File: config.mk
export PLATFORM = asap7
export DESIGN_NAME = dc_pattern_player
export DESIGN_NICKNAME = d
export VERILOG_FILES = /design/src/rtl/dc_pattern_player.sv
export SDC_FILE = /design/constraint.sdc
export NUM_CORES = 1
export LEC_CHECK = 0
export BUFFER_PORTS_ARGS = -buffer_cell BUFx2_ASAP7_75t_R
export CAP_MARGIN = 20
export CORE_MARGIN = 1.5
export CORE_UTILIZATION = 50
export CORNER = BC
export DETAILED_ROUTE_END_ITERATION = 10
export PLACE_DENSITY = 0.73
export SYNTH_ARGS = -nofsm -noshare
export SYNTH_HDL_FRONTEND = slang
export SYNTH_SLANG_ARGS = --single-unit
File: constraint.sdc
# times in ps, capacitances in fF
create_clock -name sysclk -period 250 [get_ports sysclk]
set_clock_uncertainty 5 [all_clocks]
set_input_delay 37.5 -clock sysclk [delete_from_list [all_inputs] [get_ports sysclk]]
set_output_delay 37.5 -clock sysclk [all_outputs]
set_load 0.5 [all_outputs]
File: src/rtl/dc_pattern_player.sv
// Pattern RAM player: host-writable table replayed onto a registered DC_X bus at div+1 cycles per step.
// Optional feature: define DC_PINGPONG_EN for up/down (ping-pong) address sweeps.
module dc_pattern_player #(
    parameter int WIDTH = 6,
    parameter int DEPTH = 64,
    parameter int AW    = 6,
    parameter int DIV_W = 8
) (
    input  logic             sysclk,
    input  logic             rst_n,
    input  logic             wr_en,
    input  logic [AW-1:0]    wr_addr,
    input  logic [WIDTH-1:0] wr_data,
    input  logic             start,
    input  logic             stop,
    input  logic             loop,
    input  logic [AW-1:0]    end_addr,
    input  logic [DIV_W-1:0] div,
    output logic [WIDTH-1:0] DC_X,
    output logic             busy,
    output logic             done
);

    localparam int RAM_AW = (DEPTH > 1) ? $clog2(DEPTH) : 1;

    typedef enum logic [1:0] {
        S_IDLE,
        S_RUN,
        S_DONE
    } state_t;

    state_t           state_q, state_d;
    logic [AW-1:0]    addr_q, addr_d;
    logic [AW-1:0]    end_q, end_d;
    logic [DIV_W-1:0] presc_q, presc_d;
    logic [DIV_W-1:0] div_q, div_d;
    logic             loop_q, loop_d;
    logic             tick;
    logic             wr_ok;
    logic [AW-1:0]    end_clamped;
`ifdef DC_PINGPONG_EN
    logic             dir_q, dir_d;   // 0 = ascending, 1 = descending
`endif

    logic [WIDTH-1:0] ram [DEPTH];

    // The range checks only exist when the address space is larger than the table.
    generate
        if (DEPTH < (2 ** AW)) begin : g_partial
            localparam logic [AW-1:0] LAST_ADDR = AW'(DEPTH - 1);
            assign wr_ok       = (wr_addr <= LAST_ADDR);
            assign end_clamped = (end_addr > LAST_ADDR) ? LAST_ADDR : end_addr;
        end else begin : g_full
            assign wr_ok       = 1'b1;
            assign end_clamped = end_addr;
        end
    endgenerate

    // NOTE: the pattern RAM has no reset so it maps onto block/distributed RAM;
    // its contents are only defined once the host has written them.
    always_ff @(posedge sysclk) begin
        if (wr_en && wr_ok) begin
            ram[wr_addr[RAM_AW-1:0]] <= wr_data;
        end
    end

    // NOTE: every variable gets a default before the case so no latch is inferred.
    always_comb begin
        state_d = state_q;
        addr_d  = addr_q;
        end_d   = end_q;
        presc_d = presc_q;
        div_d   = div_q;
        loop_d  = loop_q;
        tick    = 1'b0;
`ifdef DC_PINGPONG_EN
        dir_d   = dir_q;
`endif
        case (state_q)
            S_IDLE: begin
                if (start) begin
                    state_d = S_RUN;
                    addr_d  = '0;
                    presc_d = '0;
                    end_d   = end_clamped;
                    div_d   = div;
                    loop_d  = loop;
`ifdef DC_PINGPONG_EN
                    dir_d   = 1'b0;
`endif
                end
            end
            S_RUN: begin
                tick = (presc_q == div_q);
                if (stop) begin
                    state_d = S_IDLE;
                end else if (!tick) begin
                    presc_d = presc_q + 1'b1;
                end else begin
                    presc_d = '0;
`ifdef DC_PINGPONG_EN
                    if (!dir_q) begin
                        if (addr_q != end_q) begin
                            addr_d = addr_q + 1'b1;
                        end else if (end_q != '0) begin
                            dir_d  = 1'b1;
                            addr_d = addr_q - 1'b1;
                        end else if (loop_q) begin
                            addr_d = '0;
                        end else begin
                            state_d = S_DONE;
                        end
                    end else begin
                        // Turning at 0 goes straight to 1 so the end entry is not replayed.
                        if (addr_q != '0) begin
                            addr_d = addr_q - 1'b1;
                        end else if (loop_q) begin
                            dir_d  = 1'b0;
                            addr_d = AW'(1);
                        end else begin
                            state_d = S_DONE;
                        end
                    end
`else
                    if (addr_q != end_q) begin
                        addr_d = addr_q + 1'b1;
                    end else if (loop_q) begin
                        addr_d = '0;
                    end else begin
                        state_d = S_DONE;
                    end
`endif
                end
            end
            S_DONE:  state_d = S_IDLE;
            default: state_d = S_IDLE;
        endcase
    end

    // NOTE: sequential state uses non-blocking assignments so all flops update together.
    always_ff @(posedge sysclk or negedge rst_n) begin
        if (!rst_n) begin
            state_q <= S_IDLE;
            addr_q  <= '0;
            end_q   <= '0;
            presc_q <= '0;
            div_q   <= '0;
            loop_q  <= 1'b0;
`ifdef DC_PINGPONG_EN
            dir_q   <= 1'b0;
`endif
        end else begin
            state_q <= state_d;
            addr_q  <= addr_d;
            end_q   <= end_d;
            presc_q <= presc_d;
            div_q   <= div_d;
            loop_q  <= loop_d;
`ifdef DC_PINGPONG_EN
            dir_q   <= dir_d;
`endif
        end
    end

    // DC_X is the RAM read register; it freezes outside RUN.
    always_ff @(posedge sysclk or negedge rst_n) begin
        if (!rst_n) begin
            DC_X <= '0;
        end else if (state_q == S_RUN) begin
            DC_X <= ram[addr_q[RAM_AW-1:0]];
        end
    end

    assign busy = (state_q == S_RUN);
    assign done = (state_q == S_DONE);

endmodule

File: asap7_excerpts/config.mk
# Some lines of asap7/config.mk
# A value set with ?= is a default, which the design's own settings replace.
export DONT_USE_CELLS          = *x1p*_ASAP7* *xp*_ASAP7*
export DONT_USE_CELLS          += SDF* ICG*
export IO_PLACER_H             ?= M4
export IO_PLACER_V             ?= M5
export PLACE_DENSITY ?= 0.60
export MIN_ROUTING_LAYER       ?= M2
export MIN_CLK_ROUTING_LAYER   ?= M4
export MAX_ROUTING_LAYER       ?= M7
File: asap7_excerpts/tech.lef
# Some lines of asap7/lef/asap7_tech_1x_201209.lef
LAYER M2
  TYPE ROUTING ;
  DIRECTION HORIZONTAL ;
  WIDTH 0.018 ;
  PITCH 0.045 0.036 ;
END M2
LAYER M3
  TYPE ROUTING ;
  DIRECTION VERTICAL ;
  PITCH 0.036 ;
  WIDTH 0.018 ;
END M3
LAYER M4
  TYPE ROUTING ;
  DIRECTION HORIZONTAL ;
  PITCH 0.048 ;
  WIDTH 0.024 ;
END M4
LAYER M5
  TYPE ROUTING ;
  DIRECTION VERTICAL ;
  PITCH 0.048 ;
  WIDTH 0.024 ;
END M5
LAYER M6
  TYPE ROUTING ;
  DIRECTION HORIZONTAL ;
  PITCH 0.064 ;
  WIDTH 0.032 ;
END M6
LAYER M7
  TYPE ROUTING ;
  DIRECTION VERTICAL ;
  PITCH 0.064 ;
  WIDTH 0.032 ;
  TYPE ROUTING ;
  DIRECTION VERTICAL ;
END M7
# Some lines of asap7/lef/asap7sc7p5t_28_R_1x_220121a.lef
SITE asap7sc7p5t
  CLASS CORE ;
  SIZE 0.054 BY 0.270 ;
END asap7sc7p5t
File: asap7_excerpts/setRC.tcl
# Some lines of asap7/setRC.tcl
# Resistance in kohm and capacitance in fF, per um of wire. Final timing uses extracted values instead.
set_layer_rc -layer M2 -resistance 4.62311E-02 -capacitance 1.84542E-01
set_layer_rc -layer M3 -resistance 3.63251E-02 -capacitance 1.53955E-01
set_layer_rc -layer M4 -resistance 2.03083E-02 -capacitance 1.89434E-01
set_layer_rc -layer M5 -resistance 1.93005E-02 -capacitance 1.71593E-01
set_layer_rc -layer M6 -resistance 1.18619E-02 -capacitance 1.76146E-01
set_layer_rc -layer M7 -resistance 1.25311E-02 -capacitance 1.47030E-01
set_wire_rc -signal -resistance 3.23151E-02 -capacitance 1.73323E-01
set_wire_rc -clock -resistance 5.13971E-02 -capacitance 1.44549E-01
File: asap7_excerpts/cells.lib
/* Parts of the Liberty data used for synthesis and timing (excerpt, values as in the source). It
   holds, for a selection of cell families, the type with the most total area after synthesis (run
   1). Some cells of the worst setup path after layout (run 1) are included. Some of that path's
   arcs have their delay table, with only the index points near the path's slews and loads. Of an
   arc's conditions, only those that set its delay on the path are kept. Further tables are
   examples, with their first few index points only. All files have the units and conditions of the
   first. Everything else is left out. */
/* asap7/lib/NLDM/asap7sc7p5t_AO_RVT_FF_nldm_211120.lib.gz */
library (asap7sc7p5t_AO_RVT_FF_nldm_211120) {
  delay_model : table_lookup;
  capacitive_load_unit (1,ff);
  leakage_power_unit : "1pW";
  time_unit : "1ps";
  voltage_unit : "1V";
  nom_temperature : 0;
  nom_voltage : 0.77;
  operating_conditions (PVT_0P77V_0C) {
    process : 1;
    temperature : 0;
    voltage : 0.77;
  }
  cell (AO21x1_ASAP7_75t_R) {
    area : 0.08748;
    leakage_power () {
      value : 82.0151;
    }
    pin (Y) {
      direction : output;
      function : "(A1 * A2) + (B)";
      max_capacitance : 46.08;
    }
    pin (A1) {
      direction : input;
      capacitance : 0.620008;
      rise_capacitance : 0.620008;
      fall_capacitance : 0.611597;
    }
    pin (A2) {
      direction : input;
      capacitance : 0.634173;
      rise_capacitance : 0.634173;
      fall_capacitance : 0.634001;
    }
    pin (B) {
      direction : input;
      capacitance : 0.634463;
      rise_capacitance : 0.626818;
      fall_capacitance : 0.634463;
    }
  }
}
/* asap7/lib/NLDM/asap7sc7p5t_INVBUF_RVT_FF_nldm_220122.lib.gz */
library (asap7sc7p5t_INVBUF_RVT_FF_nldm_211120) {
  lu_table_template (delay_template_7x7_x1) {
    variable_1 : input_net_transition;
    variable_2 : total_output_net_capacitance;
  }
  cell (BUFx6f_ASAP7_75t_R) {
    area : 0.1458;
    pin (Y) {
      direction : output;
      function : "A";
      max_capacitance : 184.32;
      timing () {
        related_pin : "A";
        timing_sense : positive_unate;
        timing_type : combinational;
        cell_rise (delay_template_7x7_x1) {
          index_1 ("10, 20, 40");
          index_2 ("11.52, 23.04");
          values ( \
            "17.3573, 22.7503", \
            "19.9247, 25.3504", \
            "23.5191, 28.9429" \
          );
        }
      }
    }
    pin (A) {
      direction : input;
      capacitance : 1.33316;
      rise_capacitance : 1.33316;
      fall_capacitance : 1.32962;
    }
  }
}
/* asap7/lib/NLDM/asap7sc7p5t_OA_RVT_FF_nldm_211120.lib.gz */
library (asap7sc7p5t_OA_RVT_FF_nldm_211120) {
  lu_table_template (delay_template_7x7_x1) {
    variable_1 : input_net_transition;
    variable_2 : total_output_net_capacitance;
  }
  cell (OA211x2_ASAP7_75t_R) {
    area : 0.11664;
    pin (Y) {
      direction : output;
      function : "(A1 * B * C) + (A2 * B * C)";
      max_capacitance : 92.16;
      timing () {
        related_pin : "A2";
        timing_sense : positive_unate;
        timing_type : combinational;
        cell_fall (delay_template_7x7_x1) {
          index_1 ("10, 20");
          index_2 ("1.44, 2.88");
          values ( \
            "23.5575, 26.3436", \
            "26.6167, 29.4031" \
          );
        }
      }
      timing () {
        related_pin : "C";
        timing_sense : positive_unate;
        timing_type : combinational;
        when : "(A1 * A2 * B)";
        cell_fall (delay_template_7x7_x1) {
          index_1 ("10, 20");
          index_2 ("1.44, 2.88");
          values ( \
            "28.6706, 31.5883", \
            "31.9513, 34.8739" \
          );
        }
      }
    }
    pin (A1) {
      direction : input;
      capacitance : 0.541166;
      rise_capacitance : 0.536639;
      fall_capacitance : 0.541166;
    }
    pin (A2) {
      direction : input;
      capacitance : 0.570419;
      rise_capacitance : 0.570067;
      fall_capacitance : 0.570419;
    }
    pin (B) {
      direction : input;
      capacitance : 0.437017;
      rise_capacitance : 0.437017;
      fall_capacitance : 0.430291;
    }
    pin (C) {
      direction : input;
      capacitance : 0.447261;
      rise_capacitance : 0.447261;
      fall_capacitance : 0.439142;
    }
  }
  cell (OA21x2_ASAP7_75t_R) {
    area : 0.10206;
    leakage_power () {
      value : 118.393;
    }
    pin (Y) {
      direction : output;
      function : "(A1 * B) + (A2 * B)";
      max_capacitance : 92.16;
    }
    pin (A1) {
      direction : input;
      capacitance : 0.618357;
      rise_capacitance : 0.61012;
      fall_capacitance : 0.618357;
    }
    pin (A2) {
      direction : input;
      capacitance : 0.64849;
      rise_capacitance : 0.64849;
      fall_capacitance : 0.648421;
    }
    pin (B) {
      direction : input;
      capacitance : 0.636321;
      rise_capacitance : 0.636321;
      fall_capacitance : 0.629252;
    }
  }
}
/* asap7/lib/NLDM/asap7sc7p5t_SIMPLE_RVT_FF_nldm_211120.lib.gz */
library (asap7sc7p5t_SIMPLE_RVT_FF_nldm_250407) {
  lu_table_template (delay_template_7x7) {
    variable_1 : input_net_transition;
    variable_2 : total_output_net_capacitance;
  }
  power_lut_template (power_template_7x7) {
    variable_1 : input_transition_time;
    variable_2 : total_output_net_capacitance;
  }
  cell (NAND2x1_ASAP7_75t_R) {
    area : 0.08748;
    cell_leakage_power : 73.0228;
    leakage_power () {
      value : 73.0228;
    }
    pin (Y) {
      direction : output;
      function : "(!A) + (!B)";
      max_capacitance : 46.08;
      timing () {
        related_pin : "B";
        timing_sense : negative_unate;
        timing_type : combinational;
        cell_fall (delay_template_7x7) {
          index_1 ("20, 40, 80");
          index_2 ("0.72, 1.44");
          values ( \
            "7.52647, 9.95867", \
            "9.01385, 12.2779", \
            "10.4924, 14.7092" \
          );
        }
      }
      internal_power () {
        related_pin : "B";
        rise_power (power_template_7x7) {
          index_1 ("5, 10, 20");
          index_2 ("0.72, 1.44, 2.88");
          values ( \
            "0.258992, 0.283162, 0.305277", \
            "0.236216, 0.257186, 0.281577", \
            "0.228164, 0.240709, 0.257539" \
          );
        }
      }
    }
    pin (A) {
      direction : input;
      capacitance : 1.07898;
      rise_capacitance : 1.07898;
      fall_capacitance : 1.04531;
    }
    pin (B) {
      direction : input;
      capacitance : 1.08055;
      rise_capacitance : 1.07894;
      fall_capacitance : 1.08055;
    }
  }
  cell (NOR2x1_ASAP7_75t_R) {
    area : 0.08748;
    cell_leakage_power : 45.8729;
    leakage_power () {
      value : 45.8729;
    }
    pin (Y) {
      direction : output;
      function : "(!A * !B)";
      max_capacitance : 46.08;
    }
    pin (A) {
      direction : input;
      capacitance : 1.08944;
      rise_capacitance : 1.05275;
      fall_capacitance : 1.08944;
    }
    pin (B) {
      direction : input;
      capacitance : 1.10419;
      rise_capacitance : 1.10419;
      fall_capacitance : 1.10223;
    }
  }
  cell (OR4x1_ASAP7_75t_R) {
    area : 0.10206;
    pin (Y) {
      direction : output;
      function : "(A) + (B) + (C) + (D)";
      max_capacitance : 46.08;
      timing () {
        related_pin : "C";
        timing_sense : positive_unate;
        timing_type : combinational;
        cell_fall (delay_template_7x7) {
          index_1 ("5, 10, 20");
          index_2 ("1.44, 2.88");
          values ( \
            "27.8934, 32.5978", \
            "28.7735, 33.4832", \
            "30.5369, 35.2469" \
          );
        }
      }
    }
    pin (A) {
      direction : input;
      capacitance : 0.65693;
      rise_capacitance : 0.65693;
      fall_capacitance : 0.65538;
    }
    pin (B) {
      direction : input;
      capacitance : 0.613645;
      rise_capacitance : 0.602144;
      fall_capacitance : 0.613645;
    }
    pin (C) {
      direction : input;
      capacitance : 0.612334;
      rise_capacitance : 0.599666;
      fall_capacitance : 0.612334;
    }
    pin (D) {
      direction : input;
      capacitance : 0.630443;
      rise_capacitance : 0.61667;
      fall_capacitance : 0.630443;
    }
  }
}
/* asap7/lib/NLDM/asap7sc7p5t_SEQ_RVT_FF_nldm_220123.lib */
library (asap7sc7p5t_SEQ_RVT_FF_nldm_220123) {
  lu_table_template (delay_template_7x7) {
    variable_1 : input_net_transition;
    variable_2 : total_output_net_capacitance;
  }
  power_lut_template (passive_power_template_7x1) {
    variable_1 : input_transition_time;
  }
  cell (DFFASRHQNx1_ASAP7_75t_R) {
    area : 0.37908;
    pin (QN) {
      direction : output;
      function : "IQN";
      max_capacitance : 46.08;
      timing () {
        related_pin : "CLK";
        timing_sense : non_unate;
        timing_type : rising_edge;
        cell_rise (delay_template_7x7) {
          index_1 ("5, 10, 20");
          index_2 ("1.44, 2.88");
          values ( \
            "40.4758, 46.3054", \
            "42.001, 47.8334", \
            "44.7092, 50.5411" \
          );
        }
      }
    }
    pin (CLK) {
      direction : input;
      capacitance : 0.503152;
      rise_capacitance : 0.503152;
      fall_capacitance : 0.502958;
    }
    pin (D) {
      direction : input;
      capacitance : 0.623429;
      rise_capacitance : 0.623429;
      fall_capacitance : 0.620511;
    }
    pin (RESETN) {
      direction : input;
      capacitance : 0.802909;
      rise_capacitance : 0.802909;
      fall_capacitance : 0.800303;
    }
    pin (SETN) {
      direction : input;
      capacitance : 1.16446;
      rise_capacitance : 1.16211;
      fall_capacitance : 1.16446;
    }
    ff (IQN,IQNN) {
      clear : "!SETN";
      clocked_on : "CLK";
      next_state : "!D";
      preset : "!RESETN";
    }
  }
  cell (DFFHQNx1_ASAP7_75t_R) {
    area : 0.2916;
    leakage_power () {
      value : 150.698;
    }
    pin (QN) {
      direction : output;
      function : "IQN";
      max_capacitance : 46.08;
    }
    pin (CLK) {
      direction : input;
      capacitance : 0.52201;
      rise_capacitance : 0.517449;
      fall_capacitance : 0.52201;
      internal_power () {
        when : "(!D * !QN)";
        fall_power (passive_power_template_7x1) {
          index_1 ("5, 10, 20");
          values ( \
            "0.729938, 0.724046, 0.718802" \
          );
        }
      }
    }
    pin (D) {
      direction : input;
      capacitance : 0.62135;
      rise_capacitance : 0.62135;
      fall_capacitance : 0.619256;
    }
    ff (IQN,IQNN) {
      clocked_on : "CLK";
      next_state : "!D";
    }
  }
}
# After elaboration in Yosys (flattened, before gate mapping)
# Memories as Yosys holds them, arrays and structs flattened. A register that Yosys moved wholly into a read port is not among the register bits.
# Index checks and enable logic that the tools add are counted.
word_totals:
  out_inout_bits: 8
  ramBits: 384
  regBits: 31
  elab_cells: 45
  rom_bits: 0
  n_memories: 1
  latch_bits: 0
mem_list:
  columns: ["memory", "depth", "word_bits", "rd", "rd_clocked_by_memory_dff", "wr", "line", "rtl"]
  rows:
  - ["ram", 64, 6, 1, 1, 1, "45", "logic [WIDTH-1:0] ram [DEPTH];"]
classes:
  multipliers: 0
  shifts: 0
  n_lt_le_gt_ge: 0
  div_mod_pow: 0
  addsub: 2
  bitwise_logic: 0
  muxes: 18
  n_reduce_logical: 7
  eq_ne: 11
op_table:
  columns: ["operator", "count"]
  rows:
  - ["two-way mux 6 bit", 5]
  - ["two-way mux 8 bit", 3]
  - ["case mux 8 bit (2 select lines)", 1]
  - ["case mux 6 bit (2 select lines)", 1]
  - ["two-way mux 2 bit", 5]
  - ["adder 8 x 1 -> 8 bit, second input constant", 1]
  - ["equality test 8 bit", 1]
  - ["adder 6 x 1 -> 6 bit, second input constant", 1]
  - ["inequality test 3 bit, second input constant", 2]
  - ["inequality test 6 bit", 1]
  - ["AND reduction 5 bit", 1]
  - ["inequality test 2 bit, second input constant", 2]
  - ["case mux 2 bit (2 select lines)", 1]
  - ["AND reduction 4 bit", 1]
  - ["inequality test 3 x 1 -> 1 bit, second input constant", 1]
  - ["inequality test 3 x 2 -> 1 bit, second input constant", 1]
  - ["AND reduction 3 bit", 1]
  - ["equality test 2 x 1 -> 1 bit, second input constant", 1]
  - ["equality test 2 bit, second input constant", 1]
  - ["logical NOT 2 bit", 1]
  - ["two-way mux 1 bit", 2]
  - ["inequality test 2 x 1 -> 1 bit, second input constant", 1]
  - ["AND reduction 2 bit", 1]
  - ["nonzero test 2 bit", 1]
  - ["logical NOT 1 bit", 1]

# Longest topological paths before layout
# Gate-level depths: netlist (run 1).
depth:
  ltp_word: 5
  ltp_mapped: 9
  ltp_nobuf: 7

# Least setup slack after synthesis (run 1)
# OpenSTA, ideal clock, no wires.
synth_path:
  path_kind: "register to register"
  startpoint: "register addr_q[2]"
  endpoint: "register DC_X[3] (read register of ram)"
  stages_incl_launch_ff: 8
  period_less_slack_ps: 225.7
  arrival_ps: 214.8
  setup_slack_ps: 24.3
  path_cell_list: "DFFASRHQNx1 > INVx1 > BUFx2 > OA211x2 > OR3x1 > AO33x2 > OR5x1 > OA211x2"
synth_rtl:
  columns: ["element", "line", "rtl"]
  rows:
  - ["start: declaration", "33", "logic [AW-1:0] addr_q, addr_d;"]
  - ["start signal: assignment", "154", "addr_q <= addr_d;"]
  - ["end: declaration", "19", "output logic [WIDTH-1:0] DC_X,"]

# Cells and area after synthesis (run 1), for the excerpt's cell types
synth_cells_by_type:
  columns: ["cell_type", "count", "area_um2"]
  rows:
  - ["DFFHQNx1", 384, 111.974]
  - ["NAND2x1", 419, 36.654]
  - ["AO21x1", 270, 23.620]
  - ["OA21x2", 176, 17.963]
  - ["NOR2x1", 203, 17.758]
  - ["OA211x2", 132, 15.396]
  - ["DFFASRHQNx1", 37, 14.026]
  - ["OR4x1", 17, 1.735]
  - ["BUFx6f", 4, 0.583]
  - ["other types (24)", 637, 50.738]
  - ["all cells", 2279, 290.448]

# Slew, load and delay along the final worst setup path (run 1)
# With extracted wires. A load is pins plus wire; the timer also models wire resistance, so a delay can differ from the table's value at that load.
layout_path_start:
  path_kind: "register to register"
  launch_clock_arrival_ps: 72.2
layout_path_arcs:
  columns: ["cell_type", "arc", "edges", "input_wire_delay_ps", "input_transition_ps", "fanout", "load_cap_fF", "cell_delay_ps", "out_arrival_ps"]
  rows:
  - ["DFFASRHQNx1", "CLK to QN", "rise to rise", 0.0, 15.2, 2, 2.19, 46.4, 118.6]
  - ["BUFx6f", "A to Y", "rise to rise", 0.2, 23.4, 6, 11.68, 19.8, 138.5]
  - ["BUFx10", "A to Y", "rise to rise", 2.2, 17.6, 30, 30.54, 22.4, 163.1]
  - ["NAND2x1", "B to Y", "rise to fall", 11.1, 43.1, 1, 0.60, 8.6, 182.8]
  - ["OA211x2", "C to Y", "fall to fall", 0.0, 11.8, 1, 0.79, 27.9, 210.7]
  - ["OR3x1", "C to Y", "fall to fall", 0.1, 9.5, 1, 0.65, 20.3, 231.1]
  - ["OA211x2", "B to Y", "fall to fall", 0.1, 8.1, 1, 1.21, 26.1, 257.2]
  - ["OR4x1", "C to Y", "fall to fall", 0.2, 10.6, 1, 1.62, 29.4, 286.8]
  - ["OA211x2", "A2 to Y", "fall to fall", 0.3, 15.0, 1, 0.74, 23.7, 310.8]
layout_path_end:
  arrival_ps: 310.8
  t_required_ps: 311.0
  setup_slack_ps: 0.2

==> results of run 1 <==
power breakdown:
part           internal [W]  switching (W)  total (W)
registers           0.00321       0.000351    0.00356
clock network       0.00104       0.000909    0.00195
logic               0.00196        0.00172    0.00369
state kept, by name (all words and copies together), names as in the netlist:
signal / flops
loop_q: 1
div_q: 8
DC_X: 6
state_q: 2
end_q: 6
addr_q: 6
presc_q: 8
ram: 384
layout make-up:
type	instances	area [um2]	area share
clock buffers	33	9.040	0.02894
repair buffers	211	19.97	0.06396
clock inverters	7	0.5540	0.001774
flip-flops and latches	421	126.0	0.4035
tie cells	37	1.618	0.005182
multi-input cells	1501	142.5	0.4563
well taps	176	5.132	0.01643
inverters	170	7.494	0.02400
critical path, stage by stage, from the launching register on:
cell and delay, ps:
DFFASRHQNx1 46, BUFx6f 20, BUFx10 22, NAND2x1 9, OA211x2 28, OR3x1 20
OA211x2 26, OR4x1 29, OA211x2 24
what timing repair did:
item	4_1_cts	5_1_grt
hold buffers	56	1
hold endpoints to repair	81	1
setup buffers	0	1
gates resized for setup	0	11
endpoints found under the setup margin	0	3
routing by layer:
metal,vias to the layer above,track usage,wire (um)
M1,7743,-,-
M2,11320,0.2605,2556
M3,1269,0.2044,3071
M4,79,0.01971,733
M5,0,0.01508,104
M6,0,0,0
M7,-,0,0
synth_stat cells:
library cell  number
NAND2x1          419
DFFHQNx1         384
AO21x1           270
NOR2x1           203
OA21x2           176
INVx1            167
BUFx2            159
OA211x2          132
AND3x1            84
OR3x1             58
AND2x2            41
DFFASRHQNx1       37
AO33x2            29
BUFx3             20
OR4x1             17
XOR2x2            13
AO32x1            10
OR2x2              8
OR5x1              8
OAI21x1            7
AND4x1             6
AO221x1            6
AOI21x1            6
OAI22x1            5
BUFx6f             4
BUFx4f             2
INVx2              2
AND5x1             1
AOI211x1           1
BUFx12f            1
INVx3              1
OA31x2             1
TIEHIx1            1
metrics by stage:
step                      setup TNS [ps]  power, W
final                                  0  0.009194
after global routing              -1.521  0.009419
after CTS                              0  0.009140
after detailed placement               0  0.007219
after global placement                 0  0.007197
after floorplan                        0  0.006653
cells by family after synthesis:
kind of cell / count (synthesis) / synth area share
buffers and inverters: 356 / 0.07545
DFF: 421 / 0.4338
other: 1 / 0.0001506
xor gates and xnor gates: 13 / 0.007178
AOI/OAI and AO/OA: 643 / 0.2268
and+or+nand+nor: 845 / 0.2566
worst max-delay path by stage:
stage / startpoint / end / slack (ps) / depth (start not counted)
finish: addr_q[0] / DC_X[5] / 0.2 / 8
global route: addr_q[0] / DC_X[3] / -2 / 8
CTS: addr_q[1] / DC_X[3] / 3 / 7
detailed placement: addr_q[1] / DC_X[3] / 7 / 7
global placement: addr_q[1] / DC_X[3] / 7 / 7
floorplan: addr_q[2] / DC_X[3] / 24 / 7
==> metrics.txt, run 1 <==
Slew headroom=0.6173; share of cells above drive strength 1=0.2748; TritonRoute pass-1 iters=6; clock slew at reported path FFs=16 ps; most frequent cells in the layout=NAND2x1 (419), DFFHQNx1 (384), AO21x1 (270); Pwr Density=29440 mW/mm2; static leakage=198.8 nW; largest net degree at the start of global routing=65; Starting Density=0.5076; Routed WL per cell=2.530 um; FF-to-FF setup slack=0.2 ps; first-pass GRT wire length=9.819 mm; TritonCTS buffer count=22; CTS tree=built; PortBufs=39; root buffer cell=BUFx8; Final Max Slew Viols=0; synth unique cells=33; RePlAce Congestion=0.6080; fin crit period=249.8 ps; #FFs+latches synth=421; chip height=27.10 um; Residual DRC=0; final cell count without fillers=2556; Horiz. Die Dim=27.10 um; post-synth top area share=0.3855; row cnt=88; dpl ws=6.730 ps; final setup violation count=0; R2R depth=8; core box area=572.2 um2; CP endpoint kind=flip-flop; placed insts=2458; total routed wirelength=6.466 mm; Syn Inst Count=2279; via/cell ratio=7.986; final hold slack=3.658 ps; commonest non-fill, non-tap cell in the layout=NAND2x1; Detail Route Antenna Nets=0; sequential-to-total area share from yosys stat=0.4338; via count=20.41k; status=finished clean; largest area contributor in the netlist=DFFHQNx1; number of global-route vias before repair=17.84k; Die Area=734.5 um2; mapped cell area=290.4 um2; Crit Path Max Fanout=30; Worst VDD drop=9.537 mV; P&R area growth vs syn=7.525%; Fill cells=2701; Clock Latency Late Sink=75 ps; post-route cell area=312.3 um2; grt ovf=0; final layout net count=2396; worst r2r src=addr_q[0]; Ports=40; DP HPWL=4.448 mm; final worst-path setup slack=0.2027 ps; DR iter-0 viols=522; Crit Reg-Reg Endpoint=DC_X[5]; Hold Violations, Final=0; Ys Warns=1; WP data arrival=311 ps; worst slew pin tran=122.5 ps; Final Util=0.5458; GRT Util Overall=0.1029; post-place instance area=297.9 um2; RSZ-0062 raised after global routing=true; critical setup path kind=reg2reg; Clock H-tree levels=1; fin crit share=0.9992; mean area per synthesized cell=0.1274 um2; CTS max path bufs=3; fmax=4.003 GHz; Max Cap Violations=0; Required @ worst endpoint=311 ps; startpoint types=flip-flop; CTS Sinks=421; Area contributors post-synth=DFFHQNx1 (39%), NAND2x1 (13%), AO21x1 (8.1%), OA21x2 (6.2%), NOR2x1 (6.1%); HP Class=in2async; Antenna Cells=0
(Power assumes the default switching activity.)
==> run 2: changes to the inputs <==
Clock period 250 ps to 230 ps, I/O delays scaled along.
==> run 2 against run 1 <==
Against the previous run:
- critical path type unchanged
- wire length up 0.93%
- worst hold slack gained 1.1 ps
- die area stayed put
- the run now ends with setup timing unresolved
- sequential power increased by 8.4%
- clock power increased by 5%
- setup slack lost 20 ps
- largest power group unchanged
- first-iteration DRC count up 4.0%
- sequential share of layout area decreased by 0.64 points
- critical path depth rose by 1
==> metrics.txt, run 2 (same netlist as run 1, synthesis figures left out) <==
M4 routed wirelength=731 um; status=finished, violations left; GRT Util Overall=0.1039; PortBufs=39; Crit Reg-Reg Endpoint=DC_X[5]; Sw Share=0.3228; startpoint types=flip-flop; final setup violation count=11; P&R area growth vs syn=9.252%; core box area=572.2 um2; Int Pwr=0.006920 W; slowest CP cell=DFFASRHQNx1; worst hold path endpoint=ram[2][0]; clock slew at reported path FFs=18 ps; largest net degree at the start of global routing=43; root buffer cell=BUFx8; total routed wirelength=6.526 mm; highest metal used=M6; Detail Route Antenna Nets=0; static leakage=205.1 nW; Clock Latency Late Sink=73 ps; Antenna Cells=0; Max Cap Violations=0; TritonRoute pass-1 iters=4; Residual DRC=0; wl on M2=2.543 mm; final worst-path setup slack=-19.69 ps; Fill cells=2761; Worst VDD drop=9.191 mV; Horiz. Die Dim=27.10 um; critical setup path kind=reg2reg; failing checks=setup timing; share of cells above drive strength 1=0.2864; FF-to-FF setup slack=-20 ps; combinational share of power=0.422; fin crit share=1.086; Routed WL per cell=2.518 um; Die Area=734.5 um2; Crit Path Max Fanout=5; WP data arrival=310 ps; Starting Density=0.5076; Reg power frac=0.378; HP Class=in2reg; max reg flops=384; Clock H-tree levels=1; grt ovf=0; final layout net count=2433; post-place instance area=300.9 um2; hold path depth=3; hold path startpoint=wr_data[0]; via count=20.45k; TritonCTS buffer count=22; R2R depth=9; Final Max Slew Viols=0; CTS tree=built; most frequent cells in the layout=NAND2x1 (418), DFFHQNx1 (384), AO21x1 (270); CTS Sinks=421; Pwr Density=32200 mW/mm2; via/cell ratio=7.890; RePlAce Congestion=0.6063; fmax=4.005 GHz; CTS max path bufs=3; Required @ worst endpoint=290 ps; CP endpoint kind=flip-flop; worst slew pin tran=146.9 ps; fin crit period=249.7 ps; Slew headroom=0.5409; switching power=0.003299 W; first-pass GRT wire length=9.883 mm; Hold Violations, Final=0; CP Cell Sequence=BUFx3 -> BUFx12f -> BUFx12f -> NAND2x1 -> OA211x2 -> OR3x1 -> AO33x2 -> OR4x1 -> OA211x2; number of global-route vias before repair=18.07k; Ports=40; commonest non-fill, non-tap cell in the layout=NAND2x1; post-route cell area=317.3 um2; chip height=27.10 um; crit-path max cell delay=47 ps; M3 wire length=3.148 mm; RSZ-0062 raised after global routing=true; row cnt=88; worst r2r src=addr_q[0]; DP HPWL=4.491 mm; final hold slack=4.755 ps; Clk pwr share=0.200; DR iter-0 viols=543
run 2: per-layer routing:
metal / vias to the layer above / track usage
M5: 4 / 0.01167
M7: - / 0
M2: 11300 / 0.2621
M4: 65 / 0.01726
M1: 7816 / -
M6: 0 / 0
M3: 1262 / 0.2119
run 2: area by class of cell:
class | instances | area [um2] | area share
clock buffer | 35 | 8.835 | 0.02784
clock inverter | 4 | 0.3645 | 0.001149
inverter | 170 | 7.538 | 0.02375
multi-input combinational | 1501 | 142.5 | 0.4492
sequential | 421 | 126.0 | 0.3971
tap | 176 | 5.132 | 0.01617
tie | 37 | 1.618 | 0.005100
timing repair buffer | 248 | 25.28 | 0.07967
run 2: critical path, delay by kind of cell, from the launching register on:
family | cells | cell delay [ps]
buf+inv | 3 | 52
compound gates | 3 | 81
simple gates | 3 | 54
flops | 1 | 47
run 2: power groups by stage:
stage | combinational, W | clock [W] | sequential [W]
finish | 0.00431 | 0.00204 | 0.00386
global placement | 0.00400 | 0 | 0.00395
CTS | 0.00419 | 0.00205 | 0.00387
detailed placement | 0.00403 | 0 | 0.00395
floorplan | 0.00332 | 0 | 0.00392
global route | 0.00445 | 0.00212 | 0.00389
run 2: worst max path at each step:
| stage | start | to | slack (ps) |
|---|---|---|---|
| after global routing | addr_q[0] | DC_X[5] | -21 |
| after detailed placement | addr_q[0] | DC_X[3] | -14 |
| after floorplan | addr_q[2] | DC_X[3] | 4 |
| after CTS | addr_q[0] | DC_X[4] | -15 |
| final | addr_q[0] | DC_X[5] | -20 |
| after global placement | addr_q[0] | DC_X[3] | -15 |
run 2: through the flow:
stage	worst slack [ps]	total power, W	setup TNS, ps	utilization	cells
6_report	-19.69	0.01022	-117.3	0.5545	2592
5_1_grt	-21.08	0.01046	-149.5	0.5545	2592
4_1_cts	-15.49	0.01011	-78.37	0.5519	2585
3_5_place_dp	-14.42	0.007984	-53.04	0.5259	2484
3_3_place_gp	-15.21	0.007953	-50.42	0.5259	2484
2_1_floorplan	4.302	0.007231	0	-	2315
run 2: what timing repair did:
| item | in CTS | in global routing |
|---|---|---|
| gates resized for setup | 16 | 19 |
| endpoints found under the hold margin | 82 | 0 |
| cloned | 2 | 4 |
| hold buffers | 57 | 0 |
| pin swaps | 1 | 7 |
| setup buffers | 3 | 3 |
| setup endpoints to repair | 8 | 13 |
==> run 3: changes to the inputs <==
Settings changed: CORE_UTILIZATION 50 to 60, PLACE_DENSITY 0.73 to 0.84.
==> run 3 against run 2 <==
Against the previous run:
- the run still ends with setup timing unresolved
- sequential cell count unchanged
- cell count about the same
- sequential share of layout area down 0.078 points
- clock power about the same
- total power up 0.69%
- design area up 0.20%
- core utilization up 11 points
- first-iteration DRC count up 11%
- largest cell class unchanged
==> metrics.txt, run 3 (same netlist as run 1, synthesis figures left out) <==
final setup violation count=7; Final Max Slew Viols=0; via count=20.69k; CP endpoint kind=flip-flop; static leakage=205.6 nW; Int Pwr=0.006924 W; total routed wirelength=6.642 mm; Sw Share=0.3270; M4 routed wirelength=970 um; R2R depth=9; Antenna Cells=0; Die Area=625.1 um2; HP Class=in2async; Final Util=0.6615; fin crit period=249.1 ps; Starting Density=0.6043; Hold Violations, Final=0; TritonCTS buffer count=22; GRT Util Overall=0.1247; status=finished, violations left; final layout net count=2447; WP data arrival=308 ps; Crit Path Max Fanout=16; dpl ws=-17.70 ps; Horiz. Die Dim=25.00 um; critical setup path kind=reg2reg; PortBufs=39; commonest non-fill, non-tap cell in the layout=NAND2x1; Reg power frac=0.376; fin crit share=1.083; failing checks=setup timing; share of cells above drive strength 1=0.2912; wl on M2=2.284 mm; CTS max path bufs=3; worst slew pin tran=128.1 ps; Worst VDD drop=19.41 mV; core box area=480.7 um2; switching power=0.003365 W; clock slew at reported path FFs=15 ps; RePlAce Congestion=0.6091; Residual DRC=0; Ports=40; fmax=4.014 GHz; Detail Route Antenna Nets=0; DP HPWL=4.468 mm; P&R area growth vs syn=9.467%; root buffer cell=BUFx8; combinational share of power=0.426; Fill cells=2239; via/cell ratio=7.979; RSZ-0062 raised after global routing=true; Clock Latency Late Sink=73 ps; first-pass GRT wire length=10.02 mm; Max Cap Violations=0; CTS tree=built; crit-path max cell delay=43 ps; TritonRoute pass-1 iters=4; row cnt=81; Clock H-tree levels=1; Slew headroom=0.5996; max reg flops=384; grt ovf=0; CTS Sinks=421; Routed WL per cell=2.562 um; M3 wire length=3.255 mm; DR iter-0 viols=601; largest net degree at the start of global routing=46; final worst-path setup slack=-19.14 ps; final hold slack=3.060 ps; startpoint types=flip-flop; total power=0.01029 W; Required @ worst endpoint=289 ps; CP Cell Sequence=BUFx3 -> INVx4 -> BUFx6f -> AND2x4 -> BUFx12f -> AO33x2 -> OA21x2 -> OR4x1 -> OA211x2; chip height=25.00 um; most frequent cells in the layout=NAND2x1 (419), DFFHQNx1 (384), AO21x1 (270); Clk pwr share=0.197; number of global-route vias before repair=18.65k; slowest CP cell=DFFASRHQNx1; Pwr Density=32360 mW/mm2
[run 3: power groups by stage]
stage / clock network, W / registers [W] / logic [W]
CTS: 0.00202 / 0.00387 / 0.00426
global placement: 0 / 0.00395 / 0.00399
global route: 0.00210 / 0.00389 / 0.00451
finish: 0.00203 / 0.00387 / 0.00439
detailed placement: 0 / 0.00395 / 0.00403
floorplan: 0 / 0.00392 / 0.00332
[run 3: worst paths after layout]
check | slack [ps] | endpoint | from
worst max-delay path | -19 | DC_X[2] | addr_q[2]
worst min-delay path | 3 | div_q[0] | rst_n
worst max register to register | -19 | DC_X[2] | addr_q[2]
worst min register to register | 33 | ram[15][4] | ram[15][4]
max in group asynchronous | 187 | addr_q[0] | rst_n
min in group sysclk | 4 | state_q[0] | start
[run 3: repair_timing]
item | 4_1_cts | 5_1_grt
endpoints found under the setup margin | 12 | 14
setup buffers | 10 | 8
hold buffers | 59 | 0
gates cloned | 3 | 2
hold endpoints to repair | 90 | 0
pin swaps | 5 | 13
resized for setup | 30 | 9
[run 3: layout make-up]
class | count | area (um2) | area share
timing repair buffer | 262 | 26.16 | 0.08227
sequential | 421 | 126.0 | 0.3963
multi-input combinational | 1501 | 142.7 | 0.4489
clock inverter | 6 | 0.5832 | 0.001834
tap | 162 | 4.724 | 0.01486
tie | 37 | 1.618 | 0.005090
clock buffer | 34 | 8.515 | 0.02678
inverter | 170 | 7.625 | 0.02398
[run 3: worst max-delay path, delay by kind of cell, from the launching register on]
kind            cells  cell delay (ps)
flops               1               43
simple gates        2               45
buf+inv             4               57
compound gates      3               81
[run 3: per-stage QoR]
stage | cell area [um2] | TNS (ps) | cells
6_report | 317.9 | -99.62 | 2593
4_1_cts | 316.7 | -96.34 | 2583
2_1_floorplan | 292.0 | 0 | 2315
5_1_grt | 317.9 | -145.2 | 2593
3_3_place_gp | 300.7 | -82.27 | 2472
3_5_place_dp | 300.7 | -97.68 | 2472
[run 3: routing by layer]
metal / up-vias / GRT usage / part of all wire
M7: - / 0 / 0
M6: 0 / 0 / 0.0015
M5: 8 / 0.01603 / 0.018
M4: 104 / 0.02539 / 0.15
M3: 1542 / 0.2589 / 0.49
M2: 11190 / 0.3062 / 0.34
M1: 7845 / - / -
